==> src/rtl/anc_lms_coef_update.sv <==
// LMS coefficient writer for the ANC coefficient memory.
// Each Start latches an error sample, pushes a reference sample into the tap
// delay line and runs one pass over the memory: every coefficient read on
// WzOut is updated to sat(w + (e*x[k] >>> MU_SHIFT)) and returned on WzIn.
module anc_lms_coef_update #(
   parameter int TAPS       = 32,
   parameter int W          = 11,
   parameter int MU_SHIFT   = 8,
   parameter int FC_TIMEOUT = 15
) (
   input  logic                Clk_100M,
   input  logic                Reset,
   input  logic                Start,
   input  logic signed [W-1:0] ErrIn,
   input  logic signed [W-1:0] RefIn,
   input  logic signed [W-1:0] WzOut,
   input  logic                FiltComplete,
   output logic                FilterEN,
   output logic signed [W-1:0] WzIn,
   output logic                UpdValid,
   output logic                Busy,
   output logic                Done,
   output logic                Overflow,
   output logic                ProtoErr
);

   localparam int KW = (TAPS > 1) ? $clog2(TAPS) : 1;
   localparam int TW = $clog2(FC_TIMEOUT + 1);

   // Saturation bounds expressed at the full sum width (2W+1 bits).
   localparam logic signed [2*W:0] SMAX = {{(W+2){1'b0}}, {(W-1){1'b1}}};
   localparam logic signed [2*W:0] SMIN = {{(W+2){1'b1}}, {(W-1){1'b0}}};

   typedef enum logic [1:0] {
      IDLE,
      STREAM,
      WAIT_FC,
      DONE
   } state_t;

   state_t              state;
   logic signed [W-1:0] x_line [TAPS];
   logic signed [W-1:0] e_lat;
   logic [KW-1:0]       tap_p0;
   logic                vld_p0;
   logic [TW-1:0]       wait_cnt;

   logic signed [W-1:0]   x_sel_p0;
   logic signed [2*W-1:0] prod_p0;
   logic signed [2*W-1:0] step_p0;
   logic signed [2*W:0]   sum_p0;

   // Clamp a full-width sum into the coefficient range.
   function automatic logic signed [W-1:0] sat_coef(input logic signed [2*W:0] s);
      if (s > SMAX) begin
         return SMAX[W-1:0];
      end else if (s < SMIN) begin
         return SMIN[W-1:0];
      end
      return s[W-1:0];
   endfunction

   // True when the sum lies outside the coefficient range.
   function automatic logic sat_hit(input logic signed [2*W:0] s);
      return (s > SMAX) || (s < SMIN);
   endfunction

   // ---- stage p0: tap sample on WzOut, product, step, sum ----
   assign x_sel_p0 = x_line[tap_p0];
   assign prod_p0  = (2*W)'(e_lat) * (2*W)'(x_sel_p0);
   assign step_p0  = prod_p0 >>> MU_SHIFT;
   assign sum_p0   = (2*W+1)'(WzOut) + (2*W+1)'(step_p0);

   assign Busy = (state != IDLE);

   // Pass sequencer, delay line, error latch and registered outputs (stage p1).
   always_ff @(posedge Clk_100M or posedge Reset) begin
      if (Reset) begin
         state    <= IDLE;
         FilterEN <= 1'b0;
         WzIn     <= '0;
         UpdValid <= 1'b0;
         Done     <= 1'b0;
         Overflow <= 1'b0;
         ProtoErr <= 1'b0;
         e_lat    <= '0;
         tap_p0   <= '0;
         vld_p0   <= 1'b0;
         wait_cnt <= '0;
         for (int k = 0; k < TAPS; k++) begin
            x_line[k] <= '0;
         end
      end else begin
         Done     <= 1'b0;
         UpdValid <= 1'b0;
         // A memory end-of-pass outside WAIT_FC is a protocol violation.
         if (FiltComplete && (state != WAIT_FC)) begin
            ProtoErr <= 1'b1;
         end
         case (state)
            IDLE: begin
               if (Start) begin
                  for (int k = TAPS - 1; k > 0; k--) begin
                     x_line[k] <= x_line[k-1];
                  end
                  x_line[0] <= RefIn;
                  e_lat     <= ErrIn;
                  tap_p0    <= '0;
                  vld_p0    <= 1'b0;
                  FilterEN  <= 1'b1;
                  state     <= STREAM;
               end
            end
            STREAM: begin
               if (FiltComplete) begin
                  // Abort: nothing further is written, earlier taps stay.
                  FilterEN <= 1'b0;
                  vld_p0   <= 1'b0;
                  state    <= IDLE;
               end else if (!vld_p0) begin
                  // First enabled cycle is the memory read latency.
                  vld_p0 <= 1'b1;
               end else begin
                  // ---- stage p1: saturated coefficient back to memory ----
                  WzIn     <= sat_coef(sum_p0);
                  UpdValid <= 1'b1;
                  if (sat_hit(sum_p0)) begin
                     Overflow <= 1'b1;
                  end
                  if (tap_p0 == KW'(TAPS - 1)) begin
                     vld_p0   <= 1'b0;
                     FilterEN <= 1'b0;
                     wait_cnt <= '0;
                     state    <= WAIT_FC;
                  end else begin
                     tap_p0 <= tap_p0 + KW'(1);
                  end
               end
            end
            WAIT_FC: begin
               if (FiltComplete) begin
                  Done  <= 1'b1;
                  state <= DONE;
               end else if (wait_cnt == TW'(FC_TIMEOUT - 1)) begin
                  ProtoErr <= 1'b1;
                  state    <= IDLE;
               end else begin
                  wait_cnt <= wait_cnt + TW'(1);
               end
            end
            DONE: begin
               state <= IDLE;
            end
            default: begin
               state <= IDLE;
            end
         endcase
      end
   end

endmodule

==> config.mk <==
export PLATFORM = asap7
export DESIGN_NAME = anc_lms_coef_update
export DESIGN_NICKNAME = d
export VERILOG_FILES = /design/src/rtl/anc_lms_coef_update.sv
export SDC_FILE = /design/constraint.sdc
export NUM_CORES = 1
export LEC_CHECK = 0
export BUFFER_PORTS_ARGS = -buffer_cell BUFx2_ASAP7_75t_R
export CORE_MARGIN = 1
export CORE_UTILIZATION = 25
export CORNER = WC
export CTS_BUF_LIST = BUFx4_ASAP7_75t_R BUFx8_ASAP7_75t_R BUFx16f_ASAP7_75t_R
export DETAILED_ROUTE_END_ITERATION = 6
export GPL_ROUTABILITY_DRIVEN = 0
export PLACE_DENSITY_LB_ADDON = 0.25
export REMOVE_ABC_BUFFERS = 1
export SLEW_MARGIN = 20
export SYNTH_ARGS = -nofsm -noshare
export SYNTH_HDL_FRONTEND = slang
export SYNTH_SLANG_ARGS = --single-unit
==> constraint.sdc <==
# times in ps, capacitances in fF
create_clock -name Clk_100M -period 2660 [get_ports Clk_100M]
set_input_delay 133 -clock Clk_100M [delete_from_list [all_inputs] [get_ports Clk_100M]]
set_output_delay 133 -clock Clk_100M [all_outputs]
set_load 1 [all_outputs]
After elaboration in Yosys (flattened, before gate mapping):

Cells that the tools add are included.

* input port bits: 37
* bits in registers: 391

* order comparisons: 3
* multipliers: 1
* reduce and logical (&&, ||, !) cells: 14
* bitwise gates (word level): 2
* mux-type cells: 48
* add/subtract/negate cells: 3
* equal/unequal tests: 16

Operators by type and width (count)
* $bmux W11 S5: 1
* $mux W11: 5
* $mul A11 B11 Y22: 1
* $mux W1: 22
* $mux W4: 5
* $mux W5: 4
* $ne A2 B2 Y1 const B: 8
* $add A11 B14 Y15: 1
* $gt A15 B11 Y1 const B: 1
* $lt A15 B11 Y1 const B: 1
* $mux W2: 6
* $reduce_and A4 Y1: 3
* $pmux W5 S2: 1
* $ne A3 B3 Y1 const B: 3
* $pmux W2 S4: 1
* $pmux W4 S2: 1
* $ge A6 B6 Y1 const B: 1
* $not A5 Y6: 1
* $reduce_and A6 Y1: 1
* $reduce_bool A2 Y1: 3
* $add A5 B1 Y5 const B: 1
* $eq A5 B5 Y1 const B: 1
* $reduce_and A5 Y1: 1
* $add A4 B1 Y4 const B: 1
* other kinds (10): 13

Longest topological paths before layout:

Gate-level depths: netlist of run 1.

* depth in word-level cells: 13
* gate-level depth with buffers: 48
* depth with buffers taken out: 40

Least setup slack after synthesis of run 1:

OpenSTA, ideal clock, no wires.

* path type: reg2reg
* start: register tap_p0[0]
* end: register WzIn[0]
* slack: 479.1 ps
* stages on the path, launching flop included: 47
* arrival time: 2143.1 ps
* required time: 2622.2 ps
* path through: DFFASRHQNx1 BUFx12f BUFx6f BUFx2 BUFx2 BUFx2 BUFx2 BUFx2 NAND2x1 OA211x2 OA211x2 AO21x1 OAI21x1 BUFx2 NOR2x1 FAx1 INVx1 FAx1 [11 not listed] FAx1 INVx1 OA21x2 NAND3x1 AND4x1 OR2x2 FAx1 INVx1 MAJx2 MAJx2 AOI221x1 OA211x2 AO21x1 XOR2x2 AO31x2 BUFx4f OA211x2 AOI21x1

* longest elaborated chain between the ends: 13

Ends and longest elaborated chain
* from (decl): line 44 `logic [KW-1:0] tap_p0;`
* from (signal assigned): line 136 `tap_p0 <= tap_p0 + KW'(1);`
* $not A5 Y6 (implied by the code) (*): line 69 `assign x_sel_p0 = x_line[tap_p0];`
* $bmux W11 S5 (*): line 69
* $mux W11 (implied by the code) (*) (2 in series): line 69
* $mul A11 B11 Y22 (*): line 70 `assign prod_p0 = (2*W)'(e_lat) * (2*W)'(x_sel_p0);`
* $add A11 B14 Y15 (*): line 72 `assign sum_p0 = (2*W+1)'(WzOut) + (2*W+1)'(step_p0);`
* $lt A15 B11 Y1: line 57 `end else if (s < SMIN) begin`
* $mux W1: line 57
* $mux W1: line 55 `if (s > SMAX) begin`
* $mux W1: line 120 `end else if (!vld_p0) begin`
* $mux W1: line 115 `if (FiltComplete) begin`
* $mux W1: line 100 `case (state)`
* $mux W11 (*): line 60 `return s[W-1:0];`
* to (signal assigned): line 125 `WzIn <= sat_coef(sum_p0);`
* to (decl): line 19 `output logic signed [W-1:0] WzIn,`

Every way passes the cells marked *; elsewhere a longest branch is shown, timed or not. The select of a mux whose other input is x is not followed.
A chain may end at the register's enable or synchronous reset.

Final worst setup path of run 1:

* start: register tap_p0[0]
* end: register WzIn[2]

Same word-level chain as after synthesis.

==> results of run 1 <==
cells by family (layout without fill, tap and decap cells):
family,count (synthesis),after routing,synth area share
compound gates,738,738,0.214
xor+xnor,93,93,0.0396
fa+ha+maj,130,130,0.0641
buf+inv,497,468,0.0743
flops,391,391,0.392
other cells,1,391,0.000116
simple gates,914,914,0.216
worst min-delay path by stage:
stage                                      from                 endpoint  cells past startpoint
after floorplan              ProtoErr$_DFF_PP0_       ProtoErr$_DFF_PP0_                      1
after global placement    x_line[3]$_DFFE_PP0P_    x_line[3]$_DFFE_PP0P_                      1
after detailed placement  x_line[3]$_DFFE_PP0P_    x_line[3]$_DFFE_PP0P_                      1
after CTS                              ErrIn[5]     e_lat[5]$_DFFE_PP0P_                      2
after global routing                   RefIn[0]  x_line[341]$_DFFE_PP0P_                      2
final                                  RefIn[0]  x_line[341]$_DFFE_PP0P_                      2
per-stage QoR:
stage | TNS (ps) | cell area [µm²] | std cells
4_1_cts | 0 | 411 | 3479
3_3_place_gp | 0 | 400 | 3428
6_report | 0 | 412 | 3483
5_1_grt | 0 | 412 | 3483
2_1_floorplan | -15367 | 381 | 2975
3_5_place_dp | 0 | 400 | 3431
placed cells by master (no fill, tap or decap), types with 70 or more instances in the layout:
cell and count:
OR3x1 109, OA211x2 161, FAx1 99, BUFx2 70
AOI21x1 126, NOR2x1 102, OA21x2 273, DFFASRHQNx1 391
TIEHIx1 391, AND2x2 175, NAND2x1 394, INVx1 312
AO21x1 120
layer usage:
layer	vias up	wire, µm	track usage	part of all wire
M7	-	0	0	0
M6	0	0	0	0
M5	0	111	0.00729	0.014
M4	68	432	0.00867	0.053
M3	756	3830	0.112	0.47
M2	14761	3780	0.154	0.46
M1	9132	-	-	-
cell usage after synthesis (2+ instances only):
library cell / number / area share
AO221x1: 7 / 0.0027
XNOR2x2: 57 / 0.024
OA21x2: 273 / 0.074
NAND2x1: 394 / 0.091
NAND3x1: 5 / 0.0021
AOI22x1: 3 / 0.0012
OA211x2: 161 / 0.050
XNOR2x1: 5 / 0.0023
AO21x1: 120 / 0.028
AO31x2: 4 / 0.0025
OR4x1: 8 / 0.0022
AO32x1: 2 / 0.00062
DFFASRHQNx1: 391 / 0.39
OR2x2: 47 / 0.011
MAJx2: 31 / 0.011
XOR2x2: 31 / 0.013
FAx1: 99 / 0.053
NOR3x1: 15 / 0.0064
OR5x1: 6 / 0.0018
INVx1: 317 / 0.037
OA22x2: 2 / 0.00077
BUFx2: 157 / 0.030
AND3x1: 45 / 0.010
AO33x2: 2 / 0.00077
AND5x1: 3 / 0.00092
NOR2x1: 102 / 0.024
AO22x1: 5 / 0.0017
BUFx3: 9 / 0.0021
OAI21x1: 15 / 0.0046
AND2x2: 175 / 0.040
AOI21x1: 126 / 0.039
BUFx4f: 6 / 0.0018
AND4x1: 3 / 0.00081
BUFx6f: 5 / 0.0019
OA31x2: 2 / 0.0012
AOI221x1: 9 / 0.0049
OA33x2: 2 / 0.00077
OR3x1: 110 / 0.025
BUFx12f: 2 / 0.0014
flip-flops by register name, summed over array words and instances, names as in the netlist, 2 cells and up:
signal,count
WzIn,11
e_lat,11
tap_p0,5
wait_cnt,4
x_line,352
state,2
final cells by class:
class	count	area (µm²)
multi-input cells	1875	202
inverters	318	14.0
repair buffers	102	9.21
tie cells	391	17.1
clock buffers	33	9.05
clock inverters	15	1.74
well taps	358	10.4
flip-flops and latches	391	148
fillers	6924	1090
==> impl_results.md, run 1 <==
* Share of cells above drive strength 1 at 0.304
* Critical-path maximum fanout at 59
* Number of post-CTS setup repair buffers at 0
* Die height at 40.9 µm
* Top FF cell, synth: DFFASRHQNx1
* Slew headroom at 0.224
* Post-CTS resize count at 0
* Final ANT Viol Nets at 0
* Slew @ Worst Pin at 248 ps
* DRC at 0
* Post-DP HPWL at 5380 µm
* Worst hold margin at approximately 18 ps
* Worst setup startpoint: tap_p0[0]$_DFFE_PP0P_
* Synth Area per Inst at between 0.1 and 0.15 µm²
* IO Port Bufs at 53
* Placement Setup Slack at between 300 and 400 ps
* Ys async rst share at 1.00
* Clock root buffer: BUFx8
* Vias per cell at 7.10
* Worst setup path end: WzIn[2]$_DFFE_PP0P_
* Final count of hold timing violations at 0
* Reg2reg setup slack at between 300 and 400 ps
* Worst min path class: input port to flip-flop
* Die area at approximately 0.0017 mm²
* Reg2reg start: tap_p0[0]$_DFFE_PP0P_
* Logic depth of the worst path, buffers included at 40
* Post-Route WL at slightly above 8000 µm
* TritonCTS clock tree: built
* Crit path kind: flip-flop to flip-flop
* Max Fclk at 0.438 GHz
* Cts bufs inserted at 26
* Final worst slack at about 380 ps
* Slowest stage delay, CP at 128 ps
* Initial Util at 0.252
* Die Wd at 40.9 µm
* Initial drt markers at about 630
* Worst Clk Skew at 21.9 ps
* Setup crit end kind: flip-flop
* Router iterations before antenna repair at 4
* Seq cells post-synth at around 390
* CTS H-tree depth at 1
* Max capacitance violation total at 0
* IO Count at 54
* # diodes at 0
* Remaining Overflow, GRT at 0
* CTS Buffer Depth at 3
* Core region area at roughly 0.0015 mm²
* CP Data Required Time at 2776 ps
* Slew Viols, Final at 0
* Slowest stage cell on the critical path: FAx1
* Mapped cell area at 378 µm²
* Worst r2r dst: WzIn[2]$_DFFE_PP0P_
* Std-Cell Rows at between 100 and 150
* Cells after Synth at between 2000 and 3000
* Clk slew on worst S/H paths at between 20 and 25 ps
* YS warnings at 1
* CP bufs+invs at 9
* CP startpoint kind: flip-flop
* Cell variety after synth at between 40 and 50
* Vias in the first global route at approximately 22000
* Seq/Total Area, Yosys at 0.392
* Layout area overhead at 8.84%
* FF-to-FF path depth at 40
* Setup violators final at 0
* Cts hold-fix bufs at 0
* Final period utilization at 0.859
* Final Core Density at 0.274
* GRT Total Usage at 0.0580
* NumNets Final at 3241
* CP arrival at about 2400 ps
* Minimum clock period at about 2300 ps
* Status: finished clean
* First-pass GRT wire length at approximately 13000 µm
* DR vias at around 25000
* Clk Latency, worst-skew pair at 150 ps
* CP top delay family: compound AO/OA/AOI/OAI gates
* CP most frequent cell: FAx1
* Clock Sink Count at a little under 400
* RSZ-0062 raised after global routing: false
* Largest net degree at the start of global routing at 98
* Average wire per cell in the routed design at 2.34 µm
Power of run 1 is not shown: default switching activity piles up to over one toggle a cycle in this logic, so the estimate is an artifact.
==> run 2: changes to the inputs <==
--- a/config.mk
+++ b/config.mk
@@ -6,6 +6,7 @@
 export NUM_CORES = 1
 export LEC_CHECK = 0
 export BUFFER_PORTS_ARGS = -buffer_cell BUFx2_ASAP7_75t_R
+export CORE_ASPECT_RATIO = 0.5
 export CORE_MARGIN = 1
 export CORE_UTILIZATION = 25
 export CORNER = WC
==> impl_results.md, run 2 (synthesized netlist as in run 1, its figures left out) <==
* Status: finished clean
* Design area at approximately 410 µm²
* Post-Route WL at 8130 µm
* Most common cell after layout, fill and taps aside: NAND2x1
* Share of cells above drive strength 1 at 0.303
* Die area at roughly 0.0017 mm²
* Number of post-CTS setup repair buffers at 0
* Slew @ Worst Pin at between 200 and 300 ps
* CTS Buffer Depth at 3
* Most frequent cells in the layout: NAND2x1, DFFASRHQNx1, TIEHIx1
* Max capacitance violation total at 0
* Final Core Density at 0.274
* Max Fclk at between 0.4 and 0.5 GHz
* NumNets Final at approximately 3200
* Cts bufs inserted at 24
* Initial Util at 0.252
* Initial drt markers at 750
* DRC at 0
* Clock Sink Count at about 400
* CP bufs+invs at 8
* Worst Clk Skew at roughly 14 ps
* Largest register by flop count: x_line
* Vias per cell at approximately 7.2
* # diodes at 0
* Final ANT Viol Nets at 0
* IO Port Bufs at 53
* CP Data Required Time at 2730 ps
* Final period utilization at 0.819
* CTS H-tree depth at 1
* Max reg flops at roughly 350
* Clock root buffer: BUFx16f
* IO Count at 54
* TritonCTS clock tree: built
* DR vias at ~25000
* Setup crit end kind: flip-flop
* CP top delay family: compound AO/OA/AOI/OAI gates
* Worst min path class: input port to async pin
* Layout area overhead at 8.54%
* Clk Latency, worst-skew pair at between 100 and 150 ps
* Placed insts at between 3000 and 4000
* Largest net degree at the start of global routing at 85
* Slowest stage delay, CP at roughly 120 ps
* Critical-path maximum fanout at between 80 and 90
* Remaining Overflow, GRT at 0
* Top flop regs: x_line: 352 flops, WzIn: 11 flops, e_lat: 11 flops
* Slew headroom at 0.214
* Post-DP HPWL at ~5500 µm
* Post-CTS resize count at 0
* Die height at about 30 µm
* RSZ-0062 raised after global routing: false
* Setup violators final at 0
* Minimum clock period at roughly 2200 ps
* Core region area at between 0.001 and 0.0015 mm²
* Vias in the first global route at between 20000 and 25000
* Slowest stage cell on the critical path: DFFASRHQNx1
* Clk slew on worst S/H paths at about 23 ps
* Final count of hold timing violations at 0
* CP startpoint kind: flip-flop
* Router iterations before antenna repair at 4
* CP arrival at roughly 2200 ps
* Placed cell areas at around 400 µm²
* Cts hold-fix bufs at 0
* Average wire per cell in the routed design at approximately 2.4 µm
* Std-Cell Rows at about 100
* Final std cells w/o fill at between 3000 and 4000
* Slew Viols, Final at 0
* GRT Total Usage at 0.0570
* Crit path kind: flip-flop to flip-flop
* Die Wd at about 57 µm
* First-pass GRT wire length at around 13000 µm
run 2: cell types whose count changed in the layout (fill, tap and decap cells not counted), moves of 2 or more:
cell     change
BUFx5        -2
BUFx8        -4
BUFx16f      +5
BUFx2        +3
INVx6        -2
run 2: final cells by class:
cell class	count	area (µm²)
Multi-Input combinational cell	1875	202
Tie cell	391	17.1
Clock inverter	12	1.66
Tap cell	305	8.89
Fill cell	6753	1090
Clock buffer	31	8.78
Timing Repair Buffer	105	9.99
Inverter	318	14.0
Sequential cell	391	148
run 2: path summary, 6_finish.rpt:
kind	endpoint	cells past startpoint	slack (ps)	startpoint
setup reg to reg	WzIn[1]$_DFFE_PP0P_	41	481	tap_p0[0]$_DFFE_PP0P_
max in group asynchronous	x_line[193]$_DFFE_PP0P_	4	2258	Reset
min in group Clk_100M	x_line[343]$_DFFE_PP0P_	2	53	RefIn[2]
setup / recovery	WzIn[1]$_DFFE_PP0P_	41	481	tap_p0[0]$_DFFE_PP0P_
hold / removal	UpdValid$_DFF_PP0_	2	45	Reset
hold reg to reg	ProtoErr$_DFF_PP0_	1	81	ProtoErr$_DFF_PP0_
run 2: per-layer routing:
metal / track usage / vias up / routed length (µm)
M1: - / 9128 / -
M2: 0.146 / 14802 / 3610
M3: 0.115 / 821 / 3960
M4: 0.00808 / 95 / 411
M5: 0.00785 / 0 / 155
M6: 0 / 0 / 0
M7: 0 / - / 0
run 2: stage by stage:
stage                     setup slack, ps  hold slack (ps)  setup TNS (ps)
after floorplan                     -1300             77.6          -15367
after global placement                517             80.5               0
after detailed placement              497             81.5               0
after CTS                             494             39.7               0
after global routing                  397             42.1               0
final                                 481             45.1               0
run 2: worst register-to-register path: cells and delay by family, from the launching register on:
kind / cells / stage delay [ps]
and+or+nand+nor: 10 / 525
AOI/OAI and AO/OA: 12 / 507
xor gates and xnor gates: 3 / 193
adders and majority gates: 8 / 485
DFF: 1 / 119
buffers and inverters: 8 / 311
Power of run 2 is left out for the same reason.
